<file path="config.mk">
export PLATFORM = asap7
export DESIGN_NAME = alu_req_arbiter
export DESIGN_NICKNAME = d
export VERILOG_FILES = /design/src/rtl/alu_ctrl_pkg.sv /design/src/rtl/rr_arb2.sv /design/src/rtl/alu_req_arbiter.sv
export SDC_FILE = /design/constraint.sdc
export NUM_CORES = 1
export LEC_CHECK = 0
export BUFFER_PORTS_ARGS = -buffer_cell BUFx2_ASAP7_75t_R
export CAP_MARGIN = 40
export CORE_ASPECT_RATIO = 0.75
export CORE_MARGIN = 1
export CORE_UTILIZATION = 40
export CORNER = BC
export DETAILED_ROUTE_END_ITERATION = 12
export PLACE_DENSITY_LB_ADDON = 0.3
export SKIP_CTS_REPAIR_TIMING = 1
export SYNTH_ARGS = -nofsm -noshare
export SYNTH_HDL_FRONTEND = slang
export SYNTH_SLANG_ARGS = --single-unit
export TNS_END_PERCENT = 10
</file>
<file path="constraint.sdc">
# times in ps, capacitances in fF
create_clock -name clk -period 510 [get_ports clk]
set_input_delay 76.5 -clock clk [delete_from_list [all_inputs] [get_ports clk]]
set_output_delay 76.5 -clock clk [all_outputs]
set_load 1 [all_outputs]
</file>
<file path="src/rtl/alu_ctrl_pkg.sv">
// Shared constants for the ALU request arbiter: FSM encoding, ALU opcodes, default widths.
package alu_ctrl_pkg;

    localparam int unsigned DEF_WIDTH = 16;
    localparam int unsigned DEF_OP_W  = 4;
    localparam int unsigned CNT_W     = 16;

    typedef enum logic [1:0] {
        ST_IDLE = 2'd0,
        ST_EXEC = 2'd1,
        ST_RESP = 2'd2
    } state_e;

    localparam logic [3:0] OP_AND = 4'd0;
    localparam logic [3:0] OP_OR  = 4'd1;
    localparam logic [3:0] OP_XOR = 4'd2;
    localparam logic [3:0] OP_ADD = 4'd3;

endpackage

</file>
<file path="src/rtl/rr_arb2.sv">
// Two-way round-robin grant: a lone requester wins, contention goes to the one not served last.
module rr_arb2 (
    input  logic [1:0] req,
    input  logic       last_grant,
    output logic [1:0] grant
);

    always_comb begin
        grant = 2'b00;
        case (req)
            2'b01:   grant = 2'b01;
            2'b10:   grant = 2'b10;
            2'b11:   grant = last_grant ? 2'b01 : 2'b10;
            default: grant = 2'b00;
        endcase
    end

endmodule

</file>
<file path="src/rtl/alu_req_arbiter.sv">
// Shares one combinational ALU between two requesters with round-robin arbitration.
// Optional grant statistics counters are enabled with `define ALU_REQ_ARBITER_STATS_EN.
module alu_req_arbiter
    import alu_ctrl_pkg::*;
#(
    parameter int unsigned WIDTH = DEF_WIDTH,
    parameter int unsigned OP_W  = DEF_OP_W
) (
    input  logic             clk,
    input  logic             rst_n,
    input  logic [1:0]       req_valid,
    output logic [1:0]       req_ready,
    input  logic [WIDTH-1:0] req0_in1,
    input  logic [WIDTH-1:0] req0_in2,
    input  logic [OP_W-1:0]  req0_op,
    input  logic [WIDTH-1:0] req1_in1,
    input  logic [WIDTH-1:0] req1_in2,
    input  logic [OP_W-1:0]  req1_op,
    output logic [WIDTH-1:0] alu_in1,
    output logic [WIDTH-1:0] alu_in2,
    output logic [OP_W-1:0]  alu_op,
    input  logic [WIDTH-1:0] alu_out,
    output logic             rsp_valid,
    input  logic             rsp_ready,
    output logic [WIDTH-1:0] rsp_data,
`ifdef ALU_REQ_ARBITER_STATS_EN
    input  logic             stats_clr,
    output logic [CNT_W-1:0] grant_cnt0,
    output logic [CNT_W-1:0] grant_cnt1,
`endif
    output logic             rsp_id
);

    state_e           state_q, state_d;
    logic             last_grant_q, last_grant_d;
    logic [WIDTH-1:0] alu_in1_q, alu_in1_d;
    logic [WIDTH-1:0] alu_in2_q, alu_in2_d;
    logic [OP_W-1:0]  alu_op_q, alu_op_d;
    logic             rsp_valid_q, rsp_valid_d;
    logic [WIDTH-1:0] rsp_data_q, rsp_data_d;
    logic             rsp_id_q, rsp_id_d;
    logic [1:0]       grant;

    rr_arb2 u_rr_arb2 (
        .req        (req_valid),
        .last_grant (last_grant_q),
        .grant      (grant)
    );

    // Accept strobe is combinational; suppressed while reset is asserted.
    assign req_ready = (rst_n && (state_q == ST_IDLE)) ? grant : 2'b00;

    always_comb begin
        state_d      = state_q;
        last_grant_d = last_grant_q;
        alu_in1_d    = alu_in1_q;
        alu_in2_d    = alu_in2_q;
        alu_op_d     = alu_op_q;
        rsp_valid_d  = rsp_valid_q;
        rsp_data_d   = rsp_data_q;
        rsp_id_d     = rsp_id_q;
        case (state_q)
            ST_IDLE: begin
                if (|req_ready) begin
                    if (req_ready[1]) begin
                        alu_in1_d = req1_in1;
                        alu_in2_d = req1_in2;
                        alu_op_d  = req1_op;
                    end else begin
                        alu_in1_d = req0_in1;
                        alu_in2_d = req0_in2;
                        alu_op_d  = req0_op;
                    end
                    rsp_id_d     = req_ready[1];
                    last_grant_d = req_ready[1];
                    state_d      = ST_EXEC;
                end
            end
            ST_EXEC: begin
                rsp_data_d  = alu_out;
                rsp_valid_d = 1'b1;
                state_d     = ST_RESP;
            end
            ST_RESP: begin
                if (rsp_ready) begin
                    rsp_valid_d = 1'b0;
                    state_d     = ST_IDLE;
                end
            end
            default: state_d = ST_IDLE;
        endcase
    end

    always_ff @(posedge clk or negedge rst_n) begin
        if (!rst_n) begin
            state_q      <= ST_IDLE;
            last_grant_q <= 1'b1;
            alu_in1_q    <= '0;
            alu_in2_q    <= '0;
            alu_op_q     <= '0;
            rsp_valid_q  <= 1'b0;
            rsp_data_q   <= '0;
            rsp_id_q     <= 1'b0;
        end else begin
            state_q      <= state_d;
            last_grant_q <= last_grant_d;
            alu_in1_q    <= alu_in1_d;
            alu_in2_q    <= alu_in2_d;
            alu_op_q     <= alu_op_d;
            rsp_valid_q  <= rsp_valid_d;
            rsp_data_q   <= rsp_data_d;
            rsp_id_q     <= rsp_id_d;
        end
    end

    assign alu_in1   = alu_in1_q;
    assign alu_in2   = alu_in2_q;
    assign alu_op    = alu_op_q;
    assign rsp_valid = rsp_valid_q;
    assign rsp_data  = rsp_data_q;
    assign rsp_id    = rsp_id_q;

`ifdef ALU_REQ_ARBITER_STATS_EN
    logic [CNT_W-1:0] grant_cnt0_q, grant_cnt0_d;
    logic [CNT_W-1:0] grant_cnt1_q, grant_cnt1_d;

    // Saturating per-requester accept counters; clear beats a same-cycle increment.
    always_comb begin
        grant_cnt0_d = grant_cnt0_q;
        grant_cnt1_d = grant_cnt1_q;
        if (stats_clr) begin
            grant_cnt0_d = '0;
            grant_cnt1_d = '0;
        end else begin
            if (req_ready[0] && (grant_cnt0_q != '1)) grant_cnt0_d = grant_cnt0_q + CNT_W'(1);
            if (req_ready[1] && (grant_cnt1_q != '1)) grant_cnt1_d = grant_cnt1_q + CNT_W'(1);
        end
    end

    always_ff @(posedge clk or negedge rst_n) begin
        if (!rst_n) begin
            grant_cnt0_q <= '0;
            grant_cnt1_q <= '0;
        end else begin
            grant_cnt0_q <= grant_cnt0_d;
            grant_cnt1_q <= grant_cnt1_d;
        end
    end

    assign grant_cnt0 = grant_cnt0_q;
    assign grant_cnt1 = grant_cnt1_q;
`endif

endmodule

</file>
==> results of run 1 <==
power by group:
group	leakage (nW)	switching [mW]	internal [mW]
sequential	6.83	0.0392	0.282
combinational	19.1	0.148	0.191
clock	1.79	0.0622	0.106
total	27.7	0.249	0.578
final timing paths:
check,cells past startpoint,end,startpoint
setup / recovery,4,req_ready[1],state_q[1]
hold / removal,1,last_grant_q,last_grant_q
setup reg to reg,5,alu_in2[14],state_q[0]
hold reg to reg,1,last_grant_q,last_grant_q
max in group asynchronous,3,last_grant_q,rst_n
min in group asynchronous,2,alu_op[0],rst_n
kinds of logic (layout without fill, tap and decap cells):
kind of cell           Yosys count  in the layout  share of synthesized area (%)
AO/OA/AOI/OAI                   96             96                           25.7
buffers and inverters           78            228                           10.6
flip-flops                      57             57                           51.5
other                            1             57                          0.104
AND/OR/NAND/NOR                 56             56                           12.2
state kept, by name, indices dropped and copies added (netlist names):
name          flops
alu_op            4
alu_in1          16
state_q           2
last_grant_q      1
alu_in2          16
rsp_data         16
rsp_valid         1
rsp_id            1
layout make-up:
type | count | area, sq um
inverter | 60 | 2.70
timing repair buffer | 152 | 11.6
fill | 562 | 43.4
tap | 64 | 1.87
tie | 57 | 2.49
sequential | 57 | 21.6
multi-input combinational | 152 | 15.9
clock buffer | 16 | 2.16
worst reg2reg max path, stage by stage, from the launching register on:
cell,delay [ps]
DFFASRHQNx1_ASAP7_75t_R,63
NAND3x2_ASAP7_75t_R,11
AO21x1_ASAP7_75t_R,54
BUFx12_ASAP7_75t_R,42
INVx3_ASAP7_75t_R,33
OA22x2_ASAP7_75t_R,35
Yosys cell counts (all sizes together):
cell type,instances
INV,60
DFFASRHQN,57
AO21,55
AND2,36
OA22,36
BUF,18
NOR2,18
OAI21,2
AND3,1
AO211,1
AOI22,1
NAND3,1
OA211,1
TIEHI,1
through the flow:
stage,utilization (%),setup WS [ps],cell area [sq um]
2_1_floorplan,-,294,44.4
3_3_place_gp,54.5,185,55.4
3_5_place_dp,55.2,184,56.2
4_1_cts,57.4,164,58.3
5_1_grt,57.4,152,58.3
6_report,57.4,166,58.3
routing by layer:
layer	vias up	share of wire [%]	wire, microns
M1	1269	-	-
M2	1759	40	402
M3	301	40	407
M4	75	14	142
M5	0	6.2	63
M6	0	0	0
M7	-	0	0
==> results.txt, run 1 <==
The flow ran to the end, and the final reports show no timing, DRC or antenna violations. For this run, global-route usage on M4 was measured as 4.66%. The core region area came out at 102 sq um. The largest stage delay on the critical path is ~64 ps.

The row count is 32. The nature of the critical path startpoint is a flip-flop. The final route contains 3,404 vias. The H-tree depth reported by CTS is 3. The routing usage on M2 came out at 19.7%.

The number of sinks driven by the clock tree came out at 57. The actual slew at the worst max-slew pin came out at ~120 ps. The synthesis-to-layout area growth is 39.0%. The area of the mapped netlist is 42.0 sq um. The max capacitance violation total came out at 0. Across the routed clock network, the largest skew measured is 2.22 ps.

The number of nets with antenna violations after detailed routing is 0. After synthesis, the cell types taking the most area are DFFASRHQNx1_ASAP7_75t_R 51%, OA22x2_ASAP7_75t_R 13%, AO21x1_ASAP7_75t_R 11%. The routed length per placed instance is 1.82 microns. The all-layer global routing usage came out at 8.39%. The design draws 0.827 mW. The library cells used most frequently in the layout, excluding fill and tap cells, are 149 x BUFx2_ASAP7_75t_R, 58 x INVx1_ASAP7_75t_R, 57 x DFFASRHQNx1_ASAP7_75t_R, 57 x TIEHIx1_ASAP7_75t_R, 55 x AO21x1_ASAP7_75t_R.

The post-synthesis cell type count came out at 19. The root buffer cell chosen for the clock tree is BUFx4_ASAP7_75t_R. The biggest area contributor in the post-synthesis netlist is DFFASRHQNx1_ASAP7_75t_R.

The proportion of netlist area held by the largest area contributor came out at 51.5%. For this block, the initial DRC count from the detailed router was 93. Global routing used a little over an eighth of the available M3 tracks.

The data arrival at the endpoint of the critical path came out at about 270 ps. The net count of the finished layout is slightly below 600. The initial cell density of the core came out at 41.3%. The number of max-slew violations in the final report is 0.

The die area came out at 150 sq um. The horizontal extent of the die is 13.8 microns. The total length of routed wires is 1020 microns. The worst supply voltage drop on vdd is 0.00314 V. Along the worst path, the maximum fanout reaches 39. The number of global-route vias before repair is 3,225. For this run, the number of Yosys warnings is 1. The number of buffers and inverters on the critical path is 2. The detailed-router iteration count before antenna repair came out at 3. Traced cell by cell, the critical path runs through NAND3x2 > AO211x2 > INVx4 > BUFx2.

After clock tree synthesis, the clock-pin slew on the worst setup and hold paths is 15 ps. Input and output buffers added on the ports amount to about 150. The ratio of final minimum period to clock period came out at 67.4%. The placed wire-length estimate came out at 754 microns.

The TritonCTS clock tree is built. The share of the Yosys chip area taken by registers is 51.5%. The number of diodes came out at 0.

The master of the slowest instance on the critical path is AO211x2_ASAP7_75t_R. The worst hold slack after final layout is 38.6 ps. The average via count per standard cell came out at 6.10. At the end of routability-driven placement, the weighted congestion stood at 0.553.

The maximum achievable frequency is about 2900 MHz. The kind of end point of the critical path is a primary output. Summed over all cells, the static leakage comes to approximately 28 nW. Setup slack on the worst reg-to-reg path comes out at roughly 260 ps. The worst setup path is of the reg2out kind. The leftover overflow at the end of global routing is 0.

The most used routing layer in global routing is M2. The buffer levels on the longest clock path came out at 2. After layout, the minimum clock period comes to 344 ps.

The gate count after technology mapping came out at approximately 290. At the worst endpoint, the required time is 434 ps. In the routed design, unresolved DRC markers number 0. The power density over cell area came out at between 10,000 and 15,000 nW/um^2. The number of top-level design ports came out at 149.

The die extent in y came out at 10.9 microns. The class of the most critical hold timing path is reg2reg. Excluding fillers, the count of instances in the completed layout stands at about 560. The final-report hold violation count came out at 0. The mean instance size in the synthesized netlist is 0.146 sq um. The post-route netlist has 49.6% of its cells at a drive strength greater than 1.

The sum of negative setup slack is 0 ps. The clock latency at the later pin of the worst-skew pair came out at 45 ps. The count of state elements after synthesis is 57. The total clock buffers created by CTS came out at 9. The first-pass GRT wire length is between 1500 and 2000 microns. Setup violations remaining at the end of the flow were counted as 0. The largest net degree at the start of global routing came out at 40.

The relative slew slack is 63.7%. Setup repair after global routing left no endpoint under its margin. The number of placed cells counting well taps is between 500 and 600. Leaving out fill and tap cells, the most frequent cell in the layout is BUFx2_ASAP7_75t_R. On the critical path the largest part of the delay comes from buffers and inverters.
No activity file was read; power rests on OpenSTA's default activity.
==> run 2: changes to the inputs <==
- ABC_AREA: unset -> 1
- clock period: 510 -> 280 ps (I/O delays scaled with it)
==> run 2 against run 1 <==
Area after synthesis increased by 24%; sequential share of layout area shrank 5.3 points; largest power group unchanged; sequential power is 81% higher; wire length is 11% higher; setup slack worse by 120 ps; largest cell class is now multi-input gates; power increased by 98%; combinational power grew 140%.
==> results.txt, run 2 <==
The sequential share of the synthesized area was 41.6% (-9.8 points). The clock-pin slew of the registers on the worst-case setup and hold paths came out at 17 ps (+3 ps). The number of diodes is 0 (unchanged). The worst setup path is captured at a primary output. The final number of setup-violating endpoints is 0 (unchanged). The total clock buffers created by CTS came out at 9 (unchanged). The worst supply voltage drop on vdd is 0.00520 V (+65%). The number of global-route vias before repair is 4,081 (+27%). The fraction of layout cells with a size suffix above 1 is 33.1% (-16 points). The horizontal extent of the die is 15.2 microns (+9.6%).

The final critical delay including setup and external delays is 235 ps. The count of unresolved DRC violations after routing came out at 0 (unchanged). The biggest area contributor in the post-synthesis netlist is DFFASRHQNx1_ASAP7_75t_R. The final setup skew is 2.46 ps (+0.244 ps). The endpoint identified for the worst register-to-register timing path is alu_in2[9].

The number of instances on the worst hold path was 2 (+1). The proportion of netlist area held by the largest area contributor is 41.6% (-9.8 points). The worst setup path is launched from a flip-flop. The cell area after placement is 66.5 sq um (+18%). The detailed-router iteration count before antenna repair is 4 (+1). The number of top-level design ports is 149 (unchanged). The die area is 180 sq um (+20%). Leaving out fill and tap cells, the most frequent cell in the layout is BUFx2_ASAP7_75t_R. After synthesis, the cell types taking the most area are DFFASRHQNx1_ASAP7_75t_R 42%, OAI21x1_ASAP7_75t_R 17%, NAND2x1_ASAP7_75t_R 12%. The total number of yosys warnings is 1 (unchanged).

The worst-case reg-to-reg path depth came out at 6 (+1). The area of the mapped netlist came out at 51.9 sq um (+24%). The count of state elements after synthesis is 57 (unchanged).

The startpoint identified for the worst hold timing path is alu_out[14]. The maximum achievable frequency is around 4200 MHz. The routed length per placed instance came out at 1.56 microns (-14%). The run finished with clean final reports. The final-report hold violation count came out at 0 (unchanged). The slack of the worst reg-to-reg path was 77 ps (-182 ps). The power density over cell area came out at 24,100 nW/um^2 (+70%).

The post-synthesis cell type count came to 16 (-3). The sum of negative setup slack came to 0 ps (unchanged). The buffer levels on the longest clock path is 2 (unchanged). The average via count per standard cell came out at 5.55 (-9.1%). The placed wire-length estimate came to 852 microns (+13%). The first-pass GRT wire length came out at 1830 microns (+14%). The data required time of the worst path came out at 238 ps (-196 ps). The total number of vias came out at 4,016 (+18%). The number of buffer cells added on primary ports came out at 148 (unchanged).

The all-layer global routing usage is 7.99% (-0.39 points). The largest driver fanout on the critical path came out at 18 (-54%). The data arrival at the endpoint of the critical path came out at 193 ps (-74 ps). The worst hold path terminates at rsp_data[14]. The total length of routed wires came to 1130 microns (+11%). The net count of the finished layout came out at 740 (+27%). The number of sinks driven by the clock tree came out at 57 (unchanged). The library cells used most frequently in the layout, excluding fill and tap cells, are 149 x BUFx2_ASAP7_75t_R, 131 x INVx1_ASAP7_75t_R, 76 x OAI21x1_ASAP7_75t_R. The row count was 36 (+13%). The leftover overflow at the end of global routing came out at 0 (unchanged). The initial cell density of the core came out at 40.7% (-0.59 points). The mean instance size in the synthesized netlist came out at 0.118 sq um (-19%). By instance count, the leading cell after synthesis is INVx1_ASAP7_75t_R. The async set or reset register ratio after synthesis was 100% (unchanged). The H-tree depth reported by CTS is 3 (unchanged). The ratio of final minimum period to clock period came out at 84.1%. The cell area after layout is 68.2 sq um (+17%). The iteration-0 DRC count of the detailed router is 103 (+11%). The largest net degree at the start of global routing is 47 (+18%).

The clock latency at the later pin of the worst-skew pair is 46 ps (about the same). Setup repair after global routing left no endpoint under its margin. The relative slew slack came to 74.1% (+10 points). The commonest cells after synthesis are 131 x INVx1_ASAP7_75t_R, 76 x OAI21x1_ASAP7_75t_R, 73 x NAND2x1_ASAP7_75t_R. The actual slew at the worst max-slew pin was 82.8 ps (-33.4 ps). The core region area is 128 sq um (+25%). In this run the clock root is driven by a BUFx4_ASAP7_75t_R. The static power due to leakage is 31.7 nW (+14%).

The max capacitance violation total came out at 0 (unchanged). Relative to the synthesized area, the layout overhead comes to 31.3%. The worst setup path is of the reg2out kind. The number of nets with antenna violations after detailed routing came out at 0 (unchanged). The gate count after technology mapping came out at 441 (+53%). The number of max-slew violations in the final report is 0 (unchanged). The routability-driven placement congestion ratio is 0.546 (-1.3%).

The die extent in y came to 11.9 microns (+9.1%). TritonCTS built the clock tree. The class of the most critical hold timing path is in2reg. The most used flip-flop cell after synthesis is DFFASRHQNx1_ASAP7_75t_R. The worst register-to-register path begins at state_q[0].
==> run 2: logic make-up after synthesis <==
| group | count (synthesis) | synth area share [%] |
|---|---|---|
| buffers and inverters | 155 | 15.2 |
| AND/OR/NAND/NOR | 130 | 22.1 |
| AO/OA/AOI/OAI | 98 | 21.1 |
| flip-flops | 57 | 41.6 |
| other | 1 | 0.0843 |
==> run 2: how the worst max path moves through the flow <==
stage / startpoint / end / slack, ps / depth (start not counted)
floorplan: state_q[0] / req_ready[0] / 96 / 4
global placement: req_valid[0] / alu_in1[5] / 69 / 8
detailed placement: req_valid[0] / alu_in1[8] / 67 / 8
CTS: state_q[0] / req_ready[0] / 41 / 4
global route: state_q[0] / req_ready[0] / 34 / 4
finish: state_q[0] / req_ready[0] / 45 / 4
==> run 2: power by group <==
group	total [mW]	internal, mW	switching [mW]
Combinational	0.827	0.360	0.467
Clock	0.235	0.0947	0.140
Sequential	0.580	0.512	0.0676
Total	1.64	0.967	0.675
==> run 2: layer usage <==
metal	track usage (%)	up-vias	wire (microns)	share of wire (%)
M7	0	-	0	0
M6	0	0	0	0
M5	3.19	0	77	6.8
M4	4.60	76	155	14
M3	15.0	272	485	43
M2	16.8	2042	414	37
M1	-	1626	-	-
==> run 2: layout make-up <==
cell class	instances	area [sq um]
clock buffer	9	0.919
timing repair buffer	162	12.2
fill	749	59.4
tap	72	2.10
clock inverter	7	0.656
multi-input combinational	228	22.4
tie	57	2.49
sequential	57	21.6
inverter	132	5.79
==> run 2: metrics by stage <==
stage | instances | setup WS (ps) | utilization, % | hold slack (ps) | power (mW)
5_1_grt | 724 | 34.3 | 53.5 | 3.51 | 1.71
6_report | 724 | 44.5 | 53.5 | 6.72 | 1.64
4_1_cts | 723 | 41.3 | 53.4 | 0.0732 | 1.66
2_1_floorplan | 497 | 96.1 | - | 16.2 | 1.18
3_3_place_gp | 706 | 69.2 | 51.9 | 47.1 | 1.41
3_5_place_dp | 707 | 67.3 | 52.2 | 46.7 | 1.42
==> run 2: worst max-delay path: stages, from the launching register on <==
cell and delay [ps]:
DFFASRHQNx1_ASAP7_75t_R 55, NAND3x1_ASAP7_75t_R 23, BUFx3_ASAP7_75t_R 35, NOR2x1_ASAP7_75t_R 15, BUFx2_ASAP7_75t_R 17
